## src/rtl/control_unit.sv

```systemverilog
// Multi-cycle Moore control FSM sequencing fetch/load/exec/write/advance strobes for the datapath.
// Optional CU_SINGLE_STEP_EN adds a STEP_WAIT state released by a rising edge on step.
module control_unit #(
  parameter int unsigned EXEC_CYCLES = 1,
  parameter logic [7:0]  NOP_OPCODE  = 8'h00,
  parameter logic [7:0]  HLT_OPCODE  = 8'hFF,
  parameter logic [7:0]  ALU_MAX     = 8'h7F
) (
  input  logic        clock,
  input  logic        reset,
  input  logic [7:0]  opcode,
  input  logic        start,
  input  logic        prog_we,
  input  logic        step,
  output logic        pc_load,
  output logic        reg_load_a,
  output logic        reg_load_b,
  output logic        reg_load_c,
  output logic        ram_we,
  output logic        busy,
  output logic        halted,
  output logic        err,
  output logic [15:0] instr_count
);

  localparam logic [3:0] S_IDLE      = 4'd0;
  localparam logic [3:0] S_FETCH     = 4'd1;
  localparam logic [3:0] S_LOAD_OPS  = 4'd2;
  localparam logic [3:0] S_EXEC      = 4'd3;
  localparam logic [3:0] S_WRITE     = 4'd4;
  localparam logic [3:0] S_ADVANCE   = 4'd5;
  localparam logic [3:0] S_HALT      = 4'd6;
  localparam logic [3:0] S_ERROR     = 4'd7;
  localparam logic [3:0] S_STEP_WAIT = 4'd8;

  localparam logic [3:0] EXEC_LOAD = 4'(EXEC_CYCLES - 1);

  logic [3:0] state;
  logic [3:0] state_nxt;
  logic [3:0] exec_cnt;
  logic [7:0] opcode_q;
  logic       prog_wr;
  logic       count_bump;

  function automatic logic is_alu(input logic [7:0] op);
    return (op >= 8'h01) && (op <= ALU_MAX);
  endfunction

`ifdef CU_SINGLE_STEP_EN
  logic step_q;
  logic step_rise;
  assign step_rise = step && !step_q;
`else
  logic step_unused;
  assign step_unused = step;
`endif

  always_comb begin
    state_nxt = state;
    case (state)
      S_IDLE:     if (!prog_we && start) state_nxt = S_FETCH;
      S_FETCH: begin
        if (opcode == NOP_OPCODE)      state_nxt = S_ADVANCE;
        else if (opcode == HLT_OPCODE) state_nxt = S_HALT;
        else if (is_alu(opcode))       state_nxt = S_LOAD_OPS;
        else                           state_nxt = S_ERROR;
      end
      // opcode_q re-checked so a corrupted latch cannot drive a bogus execute
      S_LOAD_OPS: state_nxt = is_alu(opcode_q) ? S_EXEC : S_ERROR;
      S_EXEC:     if (exec_cnt == 4'd0) state_nxt = S_WRITE;
      S_WRITE:    state_nxt = S_ADVANCE;
`ifdef CU_SINGLE_STEP_EN
      S_ADVANCE:   state_nxt = S_STEP_WAIT;
      S_STEP_WAIT: if (step_rise) state_nxt = S_FETCH;
`else
      S_ADVANCE:   state_nxt = S_FETCH;
`endif
      S_HALT:     state_nxt = S_HALT;
      S_ERROR:    state_nxt = S_ERROR;
      default:    state_nxt = S_ERROR;
    endcase
  end

  // HALT counts as a retired instruction; ERROR does not
  assign count_bump = (state == S_ADVANCE) ||
                      ((state == S_FETCH) && (state_nxt == S_HALT));

  always_ff @(posedge clock or negedge reset) begin
    if (!reset) begin
      state       <= S_IDLE;
      exec_cnt    <= 4'd0;
      opcode_q    <= 8'h00;
      instr_count <= 16'h0000;
`ifdef CU_SINGLE_STEP_EN
      step_q      <= 1'b0;
`endif
    end else begin
      state <= state_nxt;
      if (state == S_FETCH) opcode_q <= opcode;
      if (state == S_LOAD_OPS)
        exec_cnt <= EXEC_LOAD;
      else if ((state == S_EXEC) && (exec_cnt != 4'd0))
        exec_cnt <= exec_cnt - 4'd1;
      if (count_bump && (instr_count != 16'hFFFF))
        instr_count <= instr_count + 16'd1;
`ifdef CU_SINGLE_STEP_EN
      step_q <= step;
`endif
    end
  end

  // reset gates the combinational program-load path so outputs are quiet in reset
  assign prog_wr    = reset && prog_we && (state == S_IDLE);
  assign ram_we     = prog_wr;
  assign pc_load    = (state == S_ADVANCE) || prog_wr;
  assign reg_load_a = (state == S_LOAD_OPS);
  assign reg_load_b = (state == S_LOAD_OPS);
  assign reg_load_c = (state == S_WRITE);
  assign halted     = (state == S_HALT);
  assign err        = (state == S_ERROR);
  assign busy       = (state != S_IDLE) && (state != S_HALT) && (state != S_ERROR);

endmodule

```

## config.mk

```make
export PLATFORM = ihp-sg13g2
export DESIGN_NAME = control_unit
export DESIGN_NICKNAME = d
export VERILOG_FILES = /design/src/rtl/control_unit.sv
export SDC_FILE = /design/constraint.sdc
export NUM_CORES = 1
export LEC_CHECK = 0
export BUFFER_PORTS_ARGS = -buffer_cell sg13g2_buf_2
export CORE_MARGIN = 18
export CORE_UTILIZATION = 54
export DETAILED_ROUTE_END_ITERATION = 7
export PLACE_DENSITY = 0.81
export SYNTH_ARGS = -nofsm -noshare
export SYNTH_HDL_FRONTEND = slang
export SYNTH_SLANG_ARGS = --single-unit
```

## constraint.sdc

```tcl
create_clock -name clock -period 1.5 [get_ports clock]
set_input_delay 0.075 -clock clock [delete_from_list [all_inputs] [get_ports clock]]
set_output_delay 0.075 -clock clock [all_outputs]
set_load 0.01 [all_outputs]
```

==> Flow_metrics.wiki, run 1 <==
{| class="wikitable"
! Metric !! Value
|-
| Deepest clock path buffer count || 2
|-
| Number of hold-repair buffers added at the cts stage || 0
|-
| Gpl congestion || 0.535
|-
| RSZ-0062 raised after global routing || no
|-
| Total core area || 4870 µm²
|-
| Largest net degree at the start of global routing || 9
|-
| Capturing element type of the critical path || flip-flop
|-
| Y dimension of the die || 108 µm
|-
| CP max FO || 7
|-
| CTS Root Cell || buf_4
|-
| Distinct cell type count after synthesis || 31
|-
| Count of pins over their slew limit || 0
|-
| Top-level port count || 37
|-
| HPWL after detailed placement || 3900 µm
|-
| Global-route wire length before repair || 8180 µm
|-
| Sequential share of the synthesized area || 54.2%
|-
| Max_cap viols || 0
|-
| Initial core utilization || 57.6%
|-
| Max Freq || 770 MHz
|-
| Type of the worst setup path || flip-flop to flip-flop
|-
| Share of layout cells above drive strength 1 || 23.8%
|-
| Count of synthesis-stage warnings from yosys || 1
|-
| Routed wire length || 4950 µm
|-
| Hold/Removal Path Class || input port to flip-flop
|-
| Power per Cell Area || 468 nW/µm²
|-
| Hold_sp || opcode[0]
|-
| Drt pass-1 iters || 4
|-
| # port buffers || 35
|-
| Clock Sink Count || 31
|-
| Die Footprint || 11,700 µm²
|-
| Layout filler cell count || 243
|-
| Biggest cell delay along the critical path || 0.22 ns
|-
| Launching element of the worst setup path || state[1]
|-
| Utilization of the core after routing || 67.5%
|-
| Result of the run || complete, no violations
|-
| Part of the cycle the worst path needs || 86.6%
|-
| Worst clock skew on the final layout || 0.00140 ns
|-
| Syn Nets || 165
|-
| Overall power after layout || 1.54 mW
|-
| Vias/cell || 6.18
|-
| Leakage power || 116 nW
|-
| Chain of cells forming the critical path || inv_1, nand2_1, a221oi_1, buf_1, nand4_1, xnor2_1
|-
| Relative slew slack || 91.1%
|-
| Clock tree from TritonCTS || done
|-
| Growth of design area from synthesis to finish || 17.2%
|-
| Tightest Pin Transition || 0.223 ns
|-
| Post-detailed-route wirelength per cell || 24.5 µm
|-
| Mean instance size in the synthesized netlist || 18.4 µm²
|-
| Total number of placement rows || 18
|-
| Pins over their fanout limit || 0
|-
| Antenna Diode Count || 0
|-
| Total CTS buffers || 9
|-
| Startpoint Class || flip-flop
|-
| Fin. Hold Viols || 0
|-
| Cell with the largest stage delay on the worst path || dfrbpq_1
|-
| Residual DRC count || 0
|-
| Maximum level of the CTS H-tree || 3
|-
| Data arrival time at the worst-slack endpoint || 1.40 ns
|-
| Synthesized cell area || 2800 µm²
|-
| Synth Instances || 152
|-
| Setup repair bufs after CTS || 0
|-
| Number of antenna violations at the first check in global routing || 0
|-
| # resized after CTS || 0
|-
| Launching point of the worst reg2reg path || state[1]
|-
| GR Util All Layers || 6.29%
|-
| Final Critical Period || 1.30 ns
|-
| Worst-Skew Late Latency || 0.21 ns
|-
| Via count of the first global-routing pass || 1,324
|-
| Number of DRC violations after detailed-routing iteration 0 || 104
|-
| Peak supply drop || 2.79 mV
|-
| Number of vias after detailed routing || 1,249
|-
| Clock transition time at the flip-flop clock pins of the worst setup and hold paths || 0.04 ns
|-
| Setup TNS || 0 ns
|-
| Commonest register cell after synthesis || dfrbpq_1
|-
| Number of well taps || 0
|-
| Grt ovf || 0
|-
| Final-stage net count || 216
|-
| Die width || 108 µm
|-
| Yosys reg bits || 31
|-
| Endpoint required time on the critical path || 1.60 ns
|-
| Number of setup violations in the final report || 0
|-
| Residual antenna-violating net count after detailed routing || 0
|}
path summary, 6_finish.rpt:
path	endpoint	slack (ns)	cells past startpoint
worst max-delay path	instr_count[10]	0.20	6
worst min-delay path	opcode_q[0]	0.07	2
worst max register to register	instr_count[10]	0.20	6
worst min register to register	instr_count[8]	0.29	1
max in group asynchronous	opcode_q[1]	0.97	3
min in group asynchronous	instr_count[5]	0.09	1
routing by layer:
metal	part of all wire (%)	global-route usage, %	wire length, µm
Metal3	42	9.16	2090
Metal2	55	17.1	2740
Metal5	0	0	0
Metal4	2.4	0	121
power breakdown:
part	switching [mW]	internal (mW)
Combinational	0.0185	0.0119
Sequential	0.0000800	1.10
Clock	0.188	0.221
Total	0.207	1.33
cells in the mapped netlist (2+ instances only):
cell type	count	area share (%)
inv_1	7	1.4
nor4_1	3	1.2
mux2_1	10	6.5
buf_2	2	0.65
a22oi_1	3	1.2
nand4_1	5	1.9
a21oi_1	12	3.9
buf_1	4	1.0
o21ai_1	5	1.6
xnor2_1	9	4.7
nand2_1	10	2.6
nand3_1	8	2.6
or3_1	2	0.91
dfrbpq_1	31	54
and2_1	4	1.3
nor2b_1	2	0.65
and4_1	4	2.1
a21o_1	2	0.91
nand2b_1	3	0.97
nor2_1	7	1.8
and3_1	2	0.91
nor3_1	8	2.6
critical path, delay by kind of cell (launching register included):
family / cells / cell delay [ns]
flops: 1 / 0.22
buf+inv: 2 / 0.30
xor+xnor: 1 / 0.12
simple gates: 2 / 0.35
compound gates: 1 / 0.20
metrics by stage:
step / cells / worst slack [ns] / instance area (µm²) / hold WS (ns)
after CTS: 202 / 0.195 / 3280 / 0.0560
after floorplan: 152 / 0.348 / 2800 / 0.172
final: 202 / 0.202 / 3280 / 0.0656
after global placement: 192 / 0.253 / 3150 / 0.279
after detailed placement: 192 / 0.215 / 3150 / 0.282
after global routing: 202 / 0.0545 / 3280 / 0.0486
cell type report:
| cell class | count | area [µm²] | area share (%) |
|---|---|---|---|
| Clock inverter | 1 | 5.44 | 0.166 |
| Multi-Input combinational cell | 107 | 1180 | 36.1 |
| Clock buffer | 9 | 131 | 3.98 |
| Timing Repair Buffer | 47 | 406 | 12.4 |
| Sequential cell | 31 | 1520 | 46.2 |
| Inverter | 7 | 38.1 | 1.16 |
flip-flops by register name (all words and copies together), names as in the netlist:
register	count
state	3
exec_cnt	4
opcode_q	8
instr_count	16
placed cells by master (no fill, tap or decap):
cell / instances
buf_1: 11
nand2b_1: 3
nand2_2: 1
a21oi_1: 12
and4_2: 1
nor3_1: 8
a22oi_1: 3
xor2_1: 1
nor4_2: 1
and3_1: 2
nand3b_1: 1
nor2b_1: 2
o21ai_1: 5
a221oi_1: 1
nor2_1: 7
and2_1: 4
xnor2_1: 9
nand4_1: 5
or2_1: 1
nand3_1: 8
a21o_1: 2
buf_4: 9
or3_1: 2
dfrbpq_1: 31
mux2_1: 10
and4_1: 4
nand2_1: 10
buf_2: 36
or4_1: 1
nor4_1: 3
inv_1: 8
cells by family (layout without fill, tap and decap cells):
group / Yosys count / in the layout / share of synthesized area, %
buffers and inverters: 14 / 64 / 3.56
XOR/XNOR: 10 / 10 / 5.18
AND/OR/NAND/NOR: 64 / 64 / 22.5
AO/OA/AOI/OAI: 23 / 23 / 8.09
multiplexers: 10 / 10 / 6.47
flip-flops: 31 / 31 / 54.2
(Power assumes the default switching activity.)
==> inputs of run 2 (changes only) <==
--- a/config.mk
+++ b/config.mk
@@ -8,6 +8,7 @@
 export BUFFER_PORTS_ARGS = -buffer_cell sg13g2_buf_2
 export CORE_MARGIN = 18
 export CORE_UTILIZATION = 54
+export CTS_BUF_LIST = sg13g2_buf_16
 export DETAILED_ROUTE_END_ITERATION = 7
 export PLACE_DENSITY = 0.81
 export SYNTH_ARGS = -nofsm -noshare
==> run 2 against run 1 <==
- global-route usage increased by 0.16 points
- wire length rose by 4.5%
- clock skew increased by 0.00071 ns
- critical path type unchanged
- critical endpoint unchanged
- highest routed layer is now Metal5
==> Flow_metrics.wiki, run 2 (synthesized netlist as in run 1, its figures left out) <==
{| class="wikitable"
! Metric !! Value
|-
| Result of the run || complete, no violations
|-
| Leading cell type in the layout, fill and taps excluded || buf_2
|-
| Via count of the first global-routing pass || 1,325
|-
| Hold_sp || opcode[0]
|-
| Number of hold-repair buffers added at the cts stage || 0
|-
| Capturing element type of the critical path || flip-flop
|-
| Grt ovf || 0
|-
| Global-route wire length before repair || 8470 µm
|-
| Top-level port count || 37
|-
| Die width || 108 µm
|-
| Deepest clock path buffer count || 2
|-
| Residual DRC count || 0
|-
| Final setup slack of the worst path || 0.184 ns
|-
| Number of antenna violations at the first check in global routing || 0
|-
| Clock transition time at the flip-flop clock pins of the worst setup and hold paths || 0.02 ns
|-
| Hold/Removal Path Class || input port to flip-flop
|-
| Utilization of the core after routing || 73.2%
|-
| Share of layout cells above drive strength 1 || 23.8%
|-
| Setup TNS || 0 ns
|-
| Worst Hold Endpoint || opcode_q[0]
|-
| Overall power after layout || 2.29 mW
|-
| Maximum level of the CTS H-tree || 3
|-
| Routed wire length || 5170 µm
|-
| Vias/cell || 6.47
|-
| Drt pass-1 iters || 4
|-
| Fin. Hold Viols || 0
|-
| Cell with the largest stage delay on the worst path || dfrbpq_1
|-
| Worst hold slack after final layout || 0.126 ns
|-
| HPWL after detailed placement || 3900 µm
|-
| Power per Cell Area || 643 nW/µm²
|-
| Startpoint Class || flip-flop
|-
| DP Worst Slack || 0.215 ns
|-
| Launching point of the worst reg2reg path || state[1]
|-
| Total CTS buffers || 9
|-
| Total number of placement rows || 18
|-
| Part of the cycle the worst path needs || 87.7%
|-
| Count of non-filler cells in the finished layout || 202
|-
| Y dimension of the die || 108 µm
|-
| Biggest cell delay along the critical path || 0.21 ns
|-
| RSZ-0062 raised after global routing || no
|-
| Number of setup violations in the final report || 0
|-
| CP bufs+invs || 2
|-
| Chain of cells forming the critical path || inv_1, nand2_1, a221oi_1, buf_1, nand4_1, xnor2_1
|-
| Residual antenna-violating net count after detailed routing || 0
|-
| CP max FO || 7
|-
| Final design area excluding fillers || 3560 µm²
|-
| Total routed wire length on the Metal2 layer || 2770 µm
|-
| Most Used Layer, Global Route || Metal2
|-
| Global-route Metal4 utilization || 0.283%
|-
| Tightest Pin Transition || 0.233 ns
|-
| Growth of design area from synthesis to finish || 27.1%
|-
| Data arrival time at the worst-slack endpoint || 1.35 ns
|-
| Type of the worst setup path || flip-flop to flip-flop
|-
| GR Util All Layers || 6.45%
|-
| Post-detailed-route wirelength per cell || 25.6 µm
|-
| Endpoint required time on the critical path || 1.53 ns
|-
| Antenna Diode Count || 0
|-
| Count of pins over their slew limit || 0
|-
| Clock Sink Count || 31
|-
| Pins over their fanout limit || 0
|-
| Number of placed instances with taps included || 192
|-
| Placed standard-cell area || 3150 µm²
|-
| Number of vias after detailed routing || 1,306
|-
| Final-stage net count || 216
|-
| Max_cap viols || 0
|-
| Top flop regs || instr_count (16), opcode_q (8), exec_cnt (4)
|-
| Initial core utilization || 57.6%
|-
| Gpl congestion || 0.535
|-
| Flip-flop count of the largest register after layout || 16
|-
| Total core area || 4870 µm²
|-
| Leakage power || 110 nW
|-
| Die Footprint || 11,700 µm²
|-
| Metal2 track utilization from global routing || 17.9%
|-
| Cell depth of the worst hold path || 2
|-
| Most used cells in the layout excluding fill and tap cells || 36 x buf_2, 31 x dfrbpq_1, 12 x a21oi_1
|-
| Register-to-register path setup slack || 0.18 ns
|-
| Worst-Skew Late Latency || 0.16 ns
|-
| Endpoint of the worst register-to-register path || instr_count[10]
|-
| Setup repair bufs after CTS || 0
|-
| Amount of wire on Metal4 after detailed routing || 252 µm
|-
| # port buffers || 35
|-
| Final Critical Period || 1.32 ns
|-
| Worst path top cell family by delay || simple AND/OR/NAND/NOR gates
|-
| Number of well taps || 0
|-
| # resized after CTS || 0
|-
| GRT Metal3 Usage || 8.86%
|-
| Max Freq || 760 MHz
|-
| Clock tree from TritonCTS || done
|-
| Worst clock skew on the final layout || 0.00211 ns
|-
| Peak supply drop || 3.39 mV
|-
| CTS Root Cell || buf_16
|-
| Register containing the most flip-flops in the final layout || instr_count
|-
| Detailed-routed wire length on Metal3 || 2120 µm
|-
| Count of cells along the worst register-to-register path || 6
|-
| Largest net degree at the start of global routing || 9
|-
| Number of DRC violations after detailed-routing iteration 0 || 100
|-
| Relative slew slack || 90.7%
|}
-- run 2: power by group --
group          internal, mW  switching (mW)
clock                 0.870           0.286
combinational        0.0119          0.0188
sequential             1.10       0.0000759
total                  1.98           0.305
-- run 2: how the worst max path moves through the flow --
stage | slack [ns] | endpoint | startpoint | cells past startpoint
after global placement | 0.25 | instr_count[10] | state[1] | 6
final | 0.18 | instr_count[10] | state[1] | 6
after floorplan | 0.35 | instr_count[8] | instr_count[0] | 6
after global routing | 0.06 | instr_count[8] | state[1] | 6
after detailed placement | 0.21 | instr_count[8] | state[1] | 6
after CTS | 0.20 | instr_count[10] | state[1] | 6
-- run 2: metal layers --
metal | part of all wire, % | vias to the layer above
Metal5 | 0.60 | -
Metal4 | 4.9 | 4
Metal3 | 41 | 39
Metal2 | 54 | 593
Metal1 | - | 670
-- run 2: layout make-up --
cell class,instances,area (µm²)
Multi-Input combinational cell,107,1180
Sequential cell,31,1520
Timing Repair Buffer,47,406
Clock buffer,9,408
Fill cell,210,1300
Clock inverter,1,5.44
Inverter,7,38.1
